<file path="config.mk">
export PLATFORM = ihp-sg13g2
export DESIGN_NAME = imem_boot_loader
export DESIGN_NICKNAME = d
export VERILOG_FILES = /design/src/rtl/imem_boot_loader.sv
export SDC_FILE = /design/constraint.sdc
export NUM_CORES = 1
export LEC_CHECK = 0
export BUFFER_PORTS_ARGS = -buffer_cell sg13g2_buf_2
export CAP_MARGIN = 40
export CORE_UTILIZATION = 56
export DETAILED_ROUTE_END_ITERATION = 8
export PLACE_DENSITY = 0.82
export SLEW_MARGIN = 20
export SYNTH_ARGS = -nofsm -noshare
export SYNTH_HDL_FRONTEND = slang
export SYNTH_SLANG_ARGS = --single-unit
</file>
<file path="constraint.sdc">
create_clock -name Clk -period 2.4 [get_ports Clk]
set_clock_uncertainty 0.15 [all_clocks]
set_input_delay 0.36 -clock Clk [delete_from_list [all_inputs] [get_ports Clk]]
set_output_delay 0.36 -clock Clk [all_outputs]
set_load 0.01 [all_outputs]
</file>
<file path="src/rtl/imem_boot_loader.sv">
// Boot loader: assembles little-endian 32-bit words from a byte stream and writes them to
// consecutive instruction-memory words, holding the processor in reset until the load is done.
module imem_boot_loader #(
    parameter int ADDR_W = 10
) (
    input  logic              Clk,
    input  logic              Reset,
    input  logic              Start,
    input  logic [ADDR_W:0]   Load_Count,
    input  logic [7:0]        Byte_In,
    input  logic              Byte_Valid,
    output logic              Byte_Ready,
    output logic              IMEM_WrEn,
    output logic [ADDR_W-1:0] IMEM_Addr,
    output logic [31:0]       IMEM_DataIn,
    output logic              Proc_Reset,
    output logic              Busy,
    output logic              Done
);

    typedef enum logic [1:0] {
        IDLE  = 2'd0,
        RECV  = 2'd1,
        WRITE = 2'd2,
        DONE  = 2'd3
    } state_t;

    localparam logic [ADDR_W:0]   MAX_WORDS = {1'b1, {ADDR_W{1'b0}}};
    localparam logic [ADDR_W:0]   ONE_CNT   = {{ADDR_W{1'b0}}, 1'b1};
    localparam logic [ADDR_W-1:0] ONE_ADDR  = {{(ADDR_W-1){1'b0}}, 1'b1};

    state_t            state_q, state_d;
    logic [1:0]        byte_cnt_q, byte_cnt_d;
    logic [ADDR_W:0]   word_cnt_q, word_cnt_d;
    logic [ADDR_W:0]   target_q, target_d;
    logic [ADDR_W-1:0] addr_q, addr_d;
    logic [31:0]       data_q, data_d;
    logic              byte_ready_q, byte_ready_d;
    logic              wren_q, wren_d;
    logic              proc_reset_q, proc_reset_d;
    logic              busy_q, busy_d;
    logic              done_q, done_d;
    logic [ADDR_W:0]   clamp_s;
    logic              accept_s;

    // Next-state, datapath and registered-output decode
    always_comb begin
        state_d    = state_q;
        byte_cnt_d = byte_cnt_q;
        word_cnt_d = word_cnt_q;
        target_d   = target_q;
        addr_d     = addr_q;
        data_d     = data_q;
        // Clamping to the memory depth is what keeps IMEM_Addr from wrapping.
        clamp_s    = (Load_Count > MAX_WORDS) ? MAX_WORDS : Load_Count;
        accept_s   = (state_q == RECV) && Byte_Valid && byte_ready_q;

        case (state_q)
            IDLE, DONE: begin
                if (Start) begin
                    target_d   = clamp_s;
                    word_cnt_d = {(ADDR_W+1){1'b0}};
                    byte_cnt_d = 2'd0;
                    addr_d     = {ADDR_W{1'b0}};
                    state_d    = (clamp_s == {(ADDR_W+1){1'b0}}) ? DONE : RECV;
                end else begin
                    state_d = state_q;
                end
            end
            RECV: begin
                if (accept_s) begin
                    data_d[{byte_cnt_q, 3'b000} +: 8] = Byte_In;
                    byte_cnt_d = byte_cnt_q + 2'd1;
                    state_d    = (byte_cnt_q == 2'd3) ? WRITE : RECV;
                end else begin
                    state_d = RECV;
                end
            end
            WRITE: begin
                word_cnt_d = word_cnt_q + ONE_CNT;
                if (word_cnt_d == target_q) begin
                    state_d = DONE;
                end else begin
                    addr_d  = addr_q + ONE_ADDR;
                    state_d = RECV;
                end
            end
            default: begin
                state_d = IDLE;
            end
        endcase

        // Outputs are registered copies of the next state's decode, so they line up with state_q.
        byte_ready_d = (state_d == RECV);
        wren_d       = (state_d == WRITE);
        proc_reset_d = (state_d != DONE);
        busy_d       = (state_d == RECV) || (state_d == WRITE);
        done_d       = (state_d == DONE);
    end

    // State, counters and output registers
    always_ff @(posedge Clk or posedge Reset) begin
        if (Reset) begin
            state_q      <= IDLE;
            byte_cnt_q   <= 2'd0;
            word_cnt_q   <= {(ADDR_W+1){1'b0}};
            target_q     <= {(ADDR_W+1){1'b0}};
            addr_q       <= {ADDR_W{1'b0}};
            data_q       <= 32'h0000_0000;
            byte_ready_q <= 1'b0;
            wren_q       <= 1'b0;
            proc_reset_q <= 1'b1;
            busy_q       <= 1'b0;
            done_q       <= 1'b0;
        end else begin
            state_q      <= state_d;
            byte_cnt_q   <= byte_cnt_d;
            word_cnt_q   <= word_cnt_d;
            target_q     <= target_d;
            addr_q       <= addr_d;
            data_q       <= data_d;
            byte_ready_q <= byte_ready_d;
            wren_q       <= wren_d;
            proc_reset_q <= proc_reset_d;
            busy_q       <= busy_d;
            done_q       <= done_d;
        end
    end

    assign Byte_Ready  = byte_ready_q;
    assign IMEM_WrEn   = wren_q;
    assign IMEM_Addr   = addr_q;
    assign IMEM_DataIn = data_q;
    assign Proc_Reset  = proc_reset_q;
    assign Busy        = busy_q;
    assign Done        = done_q;

endmodule

</file>
==> impl_metrics.ini, run 1 <==
[logic_synthesis]
syn_nets = 366
netlist.area_leader.share_pct = 55.23
syn_inst = 343
yosysSeqAreaShare_pct = 55.23
synth_top_area_cell = dfrbpq_1
syn_area_mm2 = 0.006476
synthTopCellsByArea = dfrbpq_1 55%, mux2_1 10%, o21ai_1 8.0%
yosys_warnings = 1
ys_types = 30
avgSynthCellArea_um2 = 18.88
synth-seq-cells = 73

[route]
dr_total_vias = 2761
wl_mm = 11.72
post_drt_via_cell_ratio = 6.122
routedWlPerCell_um = 25.99
drc = 0
first_pass_iters = 4
ant_nets = 0
drt_iter0_markers = 190

[global_routing]
grt_usage_pct = 8.245
grt_start_max_net_pins = 17
grt_pass1_wl_mm = 18.48
grt_overflow = 0
antenna_found_initial = 0
grt_pass1_vias = 2869

[cells_and_area]
instances_no_fill = 451
num_antenna_cells = 0
fill_cells = 542
layout_common_cells = 73 x dfrbpq_1, 69 x buf_2, 57 x o21ai_1
drive_above_1_share_pct = 20.18
finalNetCount = 469
synthToLayoutAreaGrowth_pct = 17.32
final_common_cell = dfrbpq_1

[clock_network]
cts.clk_slew.worst_paths_ns = 0.03
cts_setup_buffers = 0
numCtsBuffers = 17
cts_hold_buf = 0
cts_root_buf = buf_4
cts_resized = 0
cts_tree = built
clock_sinks = 73
clock_latency_ns = 0.34
htreeDepth = 4
clockBufferDepth = 2

[setup_path]
start_kind = register
worstPathMaxFanout = 7
required_ns = 2.47
cp.arrival_ns = 2.09
end_kind = register
setup.worst_path.class = reg2reg

[sta]
final-setup-viol-count = 0
fin_crit_sh_pct = 84.43
drv_fanout = 1
max_freq_ghz = 0.4935
rsz0062_at_grt = false
maxSlewHeadroom_pct = 82.83
slew_violations = 0
setup_tns_ns = 0
hold_viol_final = 0
finalCriticalPeriod_ns = 2.026
tightest_slew_ns = 0.4306

[hold_path]
hp-class = in2reg

[power_and_ir_drop]
pwr_density_cell_mw_per_mm2 = 615.3
p_leak_nw = 281.6
peakVddDrop_v = 0.005205

[floorplanning]
initial_core_util_pct = 57.16
pin_count = 70
nWellTaps = 0
design.core.area_mm2 = 0.01133
fp.dieH_um = 142.5
die_area_mm2 = 0.02032
rows = 28
die_x_um = 142.5

[placed_design]
placed_cells = 427
io_buffers = 69
place.gp.congestion = 0.5255
hpwl_mm = 8.965

[flow_run]
maxCapViolCount = 0

[run_status]
violations = fanout limit
status = complete, but fails checks
[per-layer routing]
layer | wire (um) | GRT usage, % | vias up
Metal1 | - | - | 1474
Metal2 | 6569 | 21.44 | 1258
Metal3 | 5039 | 12.56 | 29
Metal4 | 115 | 0 | 0
Metal5 | 0 | 0 | -
[through the flow]
| step | hold WS (ns) | util [%] | setup slack, ns | instance area [um2] | total power [mW] |
|---|---|---|---|---|---|
| 2_1_floorplan | 0.1199 | - | 0.4110 | 6476 | 3.375 |
| 3_3_place_gp | 0.1364 | 63.26 | 0.5383 | 7167 | 3.806 |
| 3_5_place_dp | 0.1420 | 63.26 | 0.4182 | 7167 | 3.859 |
| 4_1_cts | 0.04896 | 67.06 | 0.4088 | 7597 | 4.702 |
| 5_1_grt | 0.03031 | 67.06 | 0.2045 | 7597 | 4.915 |
| 6_report | 0.06177 | 67.06 | 0.3737 | 7597 | 4.675 |
[area by class of cell]
class / instances / area, um2 / share of cell area [%]
Clock buffer: 17 / 391.9 / 5.159
Clock inverter: 7 / 38.10 / 0.5016
Inverter: 10 / 54.43 / 0.7165
Multi-Input combinational cell: 244 / 2685 / 35.35
Sequential cell: 73 / 3576 / 47.07
Timing Repair Buffer: 100 / 851.0 / 11.20
[report_power, final]
| part | internal [mW] | switching [mW] |
|---|---|---|
| combinational | 0.638 | 0.555 |
| clock | 0.511 | 0.325 |
| sequential | 2.37 | 0.274 |
[path summary, 6_finish.rpt]
path | startpoint | endpoint | slack [ns] | depth (start not counted)
setup / recovery | word_cnt_q[0]$_DFFE_PP0P_ | IMEM_Addr[9]$_DFFE_PP0P_ | 0.37 | 9
hold / removal | Load_Count[1] | target_q[1]$_DFFE_PP0P_ | 0.06 | 3
setup reg to reg | word_cnt_q[0]$_DFFE_PP0P_ | IMEM_Addr[9]$_DFFE_PP0P_ | 0.37 | 9
hold reg to reg | target_q[1]$_DFFE_PP0P_ | target_q[1]$_DFFE_PP0P_ | 0.15 | 2
max in group asynchronous | Reset | word_cnt_q[7]$_DFFE_PP0P_ | 1.34 | 4
min in group asynchronous | Reset | IMEM_DataIn[1]$_DFFE_PP0P_ | 0.24 | 2
[synthesized netlist by cell type, drive strengths merged]
cell,count
dfrbpq,73
o21ai,57
mux2,37
nand2,25
nand2b,21
buf,16
a21oi,13
nand3,12
nand3b,12
inv,10
and2,8
nor2,8
nor2b,8
a21o,7
nor3,6
and4,5
nand4,4
xor2,4
and3,3
or3,3
xnor2,3
a22oi,2
nor4,2
or2,2
a221oi,1
or4,1
[flip-flops by register name, indices dropped and copies added, names as in the netlist, 2 cells and up]
register     cells
IMEM_Addr       10
word_cnt_q      11
byte_cnt_q       2
target_q        11
state_q          2
IMEM_DataIn     32
[critical path: stages (launching register included)]
cell and delay, ns:
dfrbpq_1 0.20, buf_1 0.14, and4_1 0.22, nand3_1 0.17, a21o_1 0.16, a221oi_1 0.15, and4_1 0.27, nand2b_1 0.14
buf_1 0.18, a21o_1 0.13
[kinds of logic after synthesis]
family	count (synthesis)	synth area share, %
flip-flops	73	55.23
XOR/XNOR	7	1.569
AND/OR/NAND/NOR	120	17.79
buffers and inverters	26	3.306
multiplexers	37	10.37
AO/OA/AOI/OAI	80	11.74
Note: power is estimated with default switching activity, not from simulation.
==> run 2: changes to the inputs <==
--- a/config.mk
+++ b/config.mk
@@ -5,11 +5,12 @@
 export SDC_FILE = /design/constraint.sdc
 export NUM_CORES = 1
 export LEC_CHECK = 0
+export ABC_AREA = 1
 export BUFFER_PORTS_ARGS = -buffer_cell sg13g2_buf_2
 export CAP_MARGIN = 40
-export CORE_UTILIZATION = 56
+export CORE_UTILIZATION = 50
 export DETAILED_ROUTE_END_ITERATION = 8
-export PLACE_DENSITY = 0.82
+export PLACE_DENSITY = 0.78
 export SLEW_MARGIN = 20
 export SYNTH_ARGS = -nofsm -noshare
 export SYNTH_HDL_FRONTEND = slang
==> constraint.sdc (replaced) <==
create_clock -name Clk -period 1.66 [get_ports Clk]
set_clock_uncertainty 0.15 [all_clocks]
set_input_delay 0.249 -clock Clk [delete_from_list [all_inputs] [get_ports Clk]]
set_output_delay 0.249 -clock Clk [all_outputs]
set_load 0.01 [all_outputs]
==> run 2 against run 1 <==
The flow finishes with violations (fanout limit, setup timing). Sequential cell count unchanged. Largest cell class unchanged. Critical endpoint is now Busy$_DFF_PP0_. Die area up 3.5%. Combinational power up 34%. Highest routed layer unchanged.
==> impl_metrics.ini, run 2 <==
[route]
top_layer_used = Metal4
drc = 0
dr_wl_metal4_um = 464
drt_iter0_markers = 221
first_pass_iters = 4
drt-metal2-wl_mm = 6.592
wl_mm = 12.36
dr_total_vias = 3113
post_drt_via_cell_ratio = 5.712
wl_metal3_mm = 5.306
ant_nets = 0
routedWlPerCell_um = 22.69

[placed_design]
dpl_worst_slack_ns = -0.1215
io_buffers = 69
placed_cell_area_mm2 = 0.006996
hpwl_mm = 9.401
place.gp.congestion = 0.5214

[power_and_ir_drop]
intPower_mw = 4.659
netSwitchingFraction_pct = 24.89
total_power_mw = 6.204
comb_power_share_pct = 25.8
p_clk_share_pct = 19.3
power_switching_mw = 1.544
pwr_density_cell_mw_per_mm2 = 787.1
p_seq_share_pct = 54.9
p_leak_nw = 285.3
peakVddDrop_v = 0.008026

[logic_synthesis]
avgSynthCellArea_um2 = 16.08
synth-seq-cells = 73
yosys.area_share.simple_pct = 21.81
synthTopCellsByArea = dfrbpq_1 59%, nand2_1 11%, o21ai_1 7.1%
synth-compound-area-share_pct = 9.630
synthFlopType = dfrbpq_1
synth_comb_area_leader = simple AND/OR/NAND/NOR gates
syn_inst = 376
netlist.area_leader.share_pct = 59.14
syn_area_mm2 = 0.006047
yosysSeqAreaShare_pct = 59.14
synthXorXnorAreaFrac_pct = 3.360
muxShareOfSynthArea_pct = 0
yosys_warnings = 1
synth.most_common_cell = nand2_1
ys_types = 21
synthTopCellsByCount = 93 x nand2_1, 73 x dfrbpq_1, 47 x inv_1, 47 x o21ai_1, 28 x nand3_1
synth_top_area_cell = dfrbpq_1
syn_nets = 399

[setup_path]
cp.arrival_ns = 1.84
r2r_cells = 16
slowest_delay_ns = 0.20
setup.worst_path.class = reg2reg
slowest_stage = dfrbpq_2
worstPathMaxFanout = 5
path_delay_family = simple AND/OR/NAND/NOR gates
rrSetupSlack_ns = -0.12
regToRegEndpoint = Busy$_DFF_PP0_
end_kind = register
crit_top_cell = nor2_2
start_kind = register
path_cells = buf_8 -> xnor2_1 -> buf_1 -> xnor2_1 -> nand2_1 -> nor2_2 -> nand2_2 -> nor2_2 -> nand2_2 -> nor2_2 -> nand2_2 -> nor2_2 -> nand3_1 -> buf_2 -> nand3_1 -> nand2_1
crit_buf_inv = 3
reg2reg_from = word_cnt_q[0]$_DFFE_PP0P_
required_ns = 1.73

[sta]
drv_fanout = 1
maxSlewHeadroom_pct = 90.40
hold_viol_final = 0
tightest_slew_ns = 0.2407
rsz0062_at_grt = true
final-setup-viol-count = 16
fin_ws_ns = -0.1169
slew_violations = 0
fin_crit_sh_pct = 107.0
max_freq_ghz = 0.5628
finalCriticalPeriod_ns = 1.777
setup_tns_ns = -1.439

[clock_network]
clock_sinks = 73
cts_tree = built
cts_root_buf = buf_4
numCtsBuffers = 17
clockBufferDepth = 2
clock_latency_ns = 0.34
htreeDepth = 4
cts.clk_slew.worst_paths_ns = 0.03

[floorplanning]
nWellTaps = 0
die_x_um = 145.0
initial_core_util_pct = 52.21
design.core.area_mm2 = 0.01158
fp.dieH_um = 145.0
pin_count = 70
die_area_mm2 = 0.02102
rows = 28

[run_status]
violations = fanout limit, setup timing
status = complete, but fails checks

[global_routing]
grt_usage_pct = 8.147
grt_start_max_net_pins = 17
grt_pass1_wl_mm = 19.39
grt_overflow = 0
grt_pass1_vias = 3127
antenna_found_initial = 0

[cells_and_area]
num_antenna_cells = 0
utilization_pct = 68.05
drive_above_1_share_pct = 24.04
layout_common_cells = 79 x buf_2, 74 x nand2_1, 71 x dfrbpq_1
synthToLayoutAreaGrowth_pct = 30.33
finalNetCount = 563
final_common_cell = buf_2
largest_reg_flops = 32
finalInstanceArea_mm2 = 0.007882

[hold_path]
hp-class = in2async

[flow_run]
maxCapViolCount = 0
-- run 2: changes by cell type after synthesis, sizes merged, moves of 6 or more --
cell	delta
nand3b	-12
mux2	-37
inv	+37
nor3	+6
nand2b	-19
nand2	+70
nor2	+17
nand3	+16
o21ai	-10
nor2b	-7
a21o	-7
and2	-8
xnor2	+9
-- run 2: cell type report --
cell class                      instances  area (um2)
Fill cell                             547        3701
Sequential cell                        73        3580
Multi-Input combinational cell        244        2199
Timing Repair Buffer                  157        1415
Clock buffer                           17       391.9
Inverter                               47       257.6
Clock inverter                          7       38.10
-- run 2: how the worst max path moves through the flow --
stage | endpoint | startpoint | slack (ns) | depth (start not counted)
finish | Busy$_DFF_PP0_ | word_cnt_q[0]$_DFFE_PP0P_ | -0.12 | 16
global route | Busy$_DFF_PP0_ | word_cnt_q[0]$_DFFE_PP0P_ | -0.23 | 16
CTS | Busy$_DFF_PP0_ | word_cnt_q[1]$_DFFE_PP0P_ | -0.06 | 15
global placement | Proc_Reset$_DFF_PP1_ | word_cnt_q[0]$_DFFE_PP0P_ | -0.08 | 14
floorplan | IMEM_Addr[1]$_DFFE_PP0P_ | word_cnt_q[0]$_DFFE_PP0P_ | 0.009 | 11
detailed placement | Proc_Reset$_DFF_PP1_ | word_cnt_q[0]$_DFFE_PP0P_ | -0.12 | 14
-- run 2: cell families after synthesis --
group,Yosys count
XOR/XNOR,14
AO/OA/AOI/OAI,64
AND/OR/NAND/NOR,166
flip-flops,73
buffers and inverters,59
-- run 2: per-stage QoR --
stage | hold WS, ns | cells
finish | 0.01988 | 545
detailed placement | 0.1315 | 489
floorplan | 0.1179 | 376
global route | 0.002686 | 545
CTS | 0.006017 | 542
global placement | 0.1278 | 489
-- run 2: power groups by stage --
stage	Clock, mW	Combinational (mW)	Sequential, mW
after floorplan	0	0.640	3.47
after global placement	0	1.29	3.41
after detailed placement	0	1.35	3.42
after CTS	1.21	1.53	3.41
after global routing	1.31	1.79	3.45
final	1.20	1.60	3.40
-- run 2: timing repair --
action / 4_1_cts / 5_1_grt
setup endpoints to repair: 15 / 24
pin swaps: 3 / 3
resized for setup: 13 / 21
endpoints found under the hold margin: 11 / 0
cloned: 0 / 0
setup buffers: 18 / 4
hold buffers: 11 / 0
-- run 2: metal layers --
metal | vias to the layer above | global-route usage, %
Metal1 | 1606 | -
Metal3 | 79 | 12.41
Metal2 | 1428 | 20.88
Metal5 | - | 0
Metal4 | 0 | 0.3928
==> run 3: changes to the inputs <==
--- a/config.mk
+++ b/config.mk
@@ -6,8 +6,9 @@
 export NUM_CORES = 1
 export LEC_CHECK = 0
 export ABC_AREA = 1
-export BUFFER_PORTS_ARGS = -buffer_cell sg13g2_buf_2
+export BUFFER_PORTS_ARGS = -buffer_cell sg13g2_buf_1
 export CAP_MARGIN = 40
+export CORE_ASPECT_RATIO = 2
 export CORE_UTILIZATION = 50
 export DETAILED_ROUTE_END_ITERATION = 8
 export PLACE_DENSITY = 0.78
==> run 3 against run 2 <==
The flow still finishes with violations (fanout limit, setup timing). Combinational power fell by 18%. Routed wire length shrank 0.53%. Utilization shrank 0.62 points. First-iteration DRC count fell by 27%. Sequential cell count unchanged. Total power grew 8.8%. Clock power up 69%. Largest cell class unchanged.
==> impl_metrics.ini, run 3 (same netlist as run 2, synthesis figures left out) <==
[setup_path]
setup.worst_path.class = reg2reg
end_kind = register
worstPathMaxFanout = 8
regToRegEndpoint = IMEM_Addr[1]$_DFFE_PP0P_
required_ns = 1.68
r2r_cells = 14
start_kind = register
rrSetupSlack_ns = -0.18
cp-endpoint = IMEM_Addr[1]$_DFFE_PP0P_
cp.arrival_ns = 1.86
reg2reg_from = word_cnt_q[1]$_DFFE_PP0P_
critPathLaunch = word_cnt_q[1]$_DFFE_PP0P_

[cells_and_area]
num_antenna_cells = 0
synthToLayoutAreaGrowth_pct = 30.27
drive_above_1_share_pct = 10.27
instances_no_fill = 526
finalNetCount = 544
largest_reg_flops = 32
final_common_cell = buf_1
layout_common_cells = 119 x buf_1, 84 x nand2_1, 71 x dfrbpq_1
fill_cells = 586
finalInstanceArea_mm2 = 0.007878

[power_and_ir_drop]
comb_power_share_pct = 19.5
intPower_mw = 5.165
total_power_mw = 6.752
power_switching_mw = 1.587
p_seq_share_pct = 50.4
netSwitchingFraction_pct = 23.50
peakVddDrop_v = 0.01132
p_leak_nw = 286.8
pwr_density_cell_mw_per_mm2 = 857.1
p_clk_share_pct = 30.1

[sta]
max_freq_ghz = 0.5437
fin_ws_ns = -0.1791
drv_fanout = 1
hold_viol_final = 0
slew_violations = 0
tightest_slew_ns = 0.3311
maxSlewHeadroom_pct = 86.80
final-setup-viol-count = 15
fin_crit_sh_pct = 110.8
finalCriticalPeriod_ns = 1.839
rsz0062_at_grt = true

[global_routing]
grt_usage_pct = 8.288
grt_start_max_net_pins = 17
grt_overflow = 0
antenna_found_initial = 0
grt_pass1_vias = 2936
grt_pass1_wl_mm = 19.20

[route]
first_pass_iters = 4
routedWlPerCell_um = 23.38
drt_iter0_markers = 162
drc = 0
wl_mm = 12.30
post_drt_via_cell_ratio = 5.624
ant_nets = 0
dr_total_vias = 2958

[placed_design]
place.gp.congestion = 0.5444
placed_cells = 491
io_buffers = 69
hpwl_mm = 9.741
placed_cell_area_mm2 = 0.006904

[clock_network]
cts_root_buf = buf_8
clockBufferDepth = 2
htreeDepth = 4
clock_latency_ns = 0.30
numCtsBuffers = 17
cts_tree = built
clock_sinks = 73
cts.clk_slew.worst_paths_ns = 0.03

[run_status]
violations = fanout limit, setup timing
status = complete, but fails checks

[flow_run]
maxCapViolCount = 0

[floorplanning]
die_area_mm2 = 0.02149
rows = 40
pin_count = 70
design.core.area_mm2 = 0.01168
initial_core_util_pct = 51.75
fp.dieH_um = 190.5
die_x_um = 112.8
nWellTaps = 0

[hold_path]
hp-class = in2reg
## run 3: layout make-up
type	instances	area [um2]	share of cell area (%)
Clock inverter	7	38.10	0.4836
Clock buffer	17	749.3	9.512
Inverter	47	261.3	3.316
Timing Repair Buffer	138	1105	14.03
Multi-Input combinational cell	244	2145	27.22
Sequential cell	73	3580	45.44
## run 3: worst max-delay path: stages, from the launching register on
cell and delay [ns]:
dfrbpq_2 0.19, nand2_2 0.06, nor3_2 0.08, nand4_1 0.11, buf_2 0.11, buf_4 0.08
nor3_2 0.16, buf_2 0.13, nand3_1 0.09, nand3_1 0.08, nand2_1 0.07, nand3_1 0.10
buf_4 0.14, nand3_1 0.11, nand2_2 0.06
## run 3: worst min path at each step
stage	startpoint	end	slack, ns	cells after the start
floorplan	word_cnt_q[7]$_DFFE_PP0P_	word_cnt_q[7]$_DFFE_PP0P_	0.12	2
global placement	IMEM_DataIn[17]$_DFFE_PP0P_	IMEM_DataIn[17]$_DFFE_PP0P_	0.13	2
detailed placement	IMEM_DataIn[12]$_DFFE_PP0P_	IMEM_DataIn[12]$_DFFE_PP0P_	0.13	2
CTS	Load_Count[4]	target_q[4]$_DFFE_PP0P_	0.002	3
global route	Byte_In[1]	IMEM_DataIn[1]$_DFFE_PP0P_	0.0006	3
finish	Load_Count[9]	target_q[9]$_DFFE_PP0P_	0.007	3
## run 3: power groups by stage
| stage | registers, mW | clock network (mW) | logic, mW |
|---|---|---|---|
| 6_report | 3.40 | 2.03 | 1.32 |
| 5_1_grt | 3.44 | 2.13 | 1.48 |
| 4_1_cts | 3.40 | 2.06 | 1.30 |
| 2_1_floorplan | 3.47 | 0 | 0.640 |
| 3_3_place_gp | 3.40 | 0 | 1.21 |
| 3_5_place_dp | 3.42 | 0 | 1.27 |
## run 3: layer usage
| metal | vias up | routed length (um) | global-route usage, % |
|---|---|---|---|
| Metal5 | - | 0 | 0 |
| Metal4 | 0 | 424 | 0.3040 |
| Metal3 | 76 | 4437 | 10.63 |
| Metal2 | 1328 | 7437 | 23.64 |
| Metal1 | 1554 | - | - |
## run 3: stage by stage
stage	hold WS [ns]	setup slack, ns	util (%)	TNS [ns]
global placement	0.1274	-0.06208	59.08	-0.7976
CTS	0.002158	-0.09995	66.51	-1.021
finish	0.006821	-0.1791	67.42	-2.020
global route	0.0006133	-0.2831	67.42	-3.600
detailed placement	0.1296	-0.07919	59.08	-0.8904
floorplan	0.1179	0.008633	-	0
## run 3: repair_timing
item / 4_1_cts / 5_1_grt
hold buffers: 2 / 1
pin swaps: 3 / 3
resized for setup: 3 / 18
endpoints found under the setup margin: 15 / 22
hold endpoints to repair: 2 / 1
setup buffers: 4 / 4
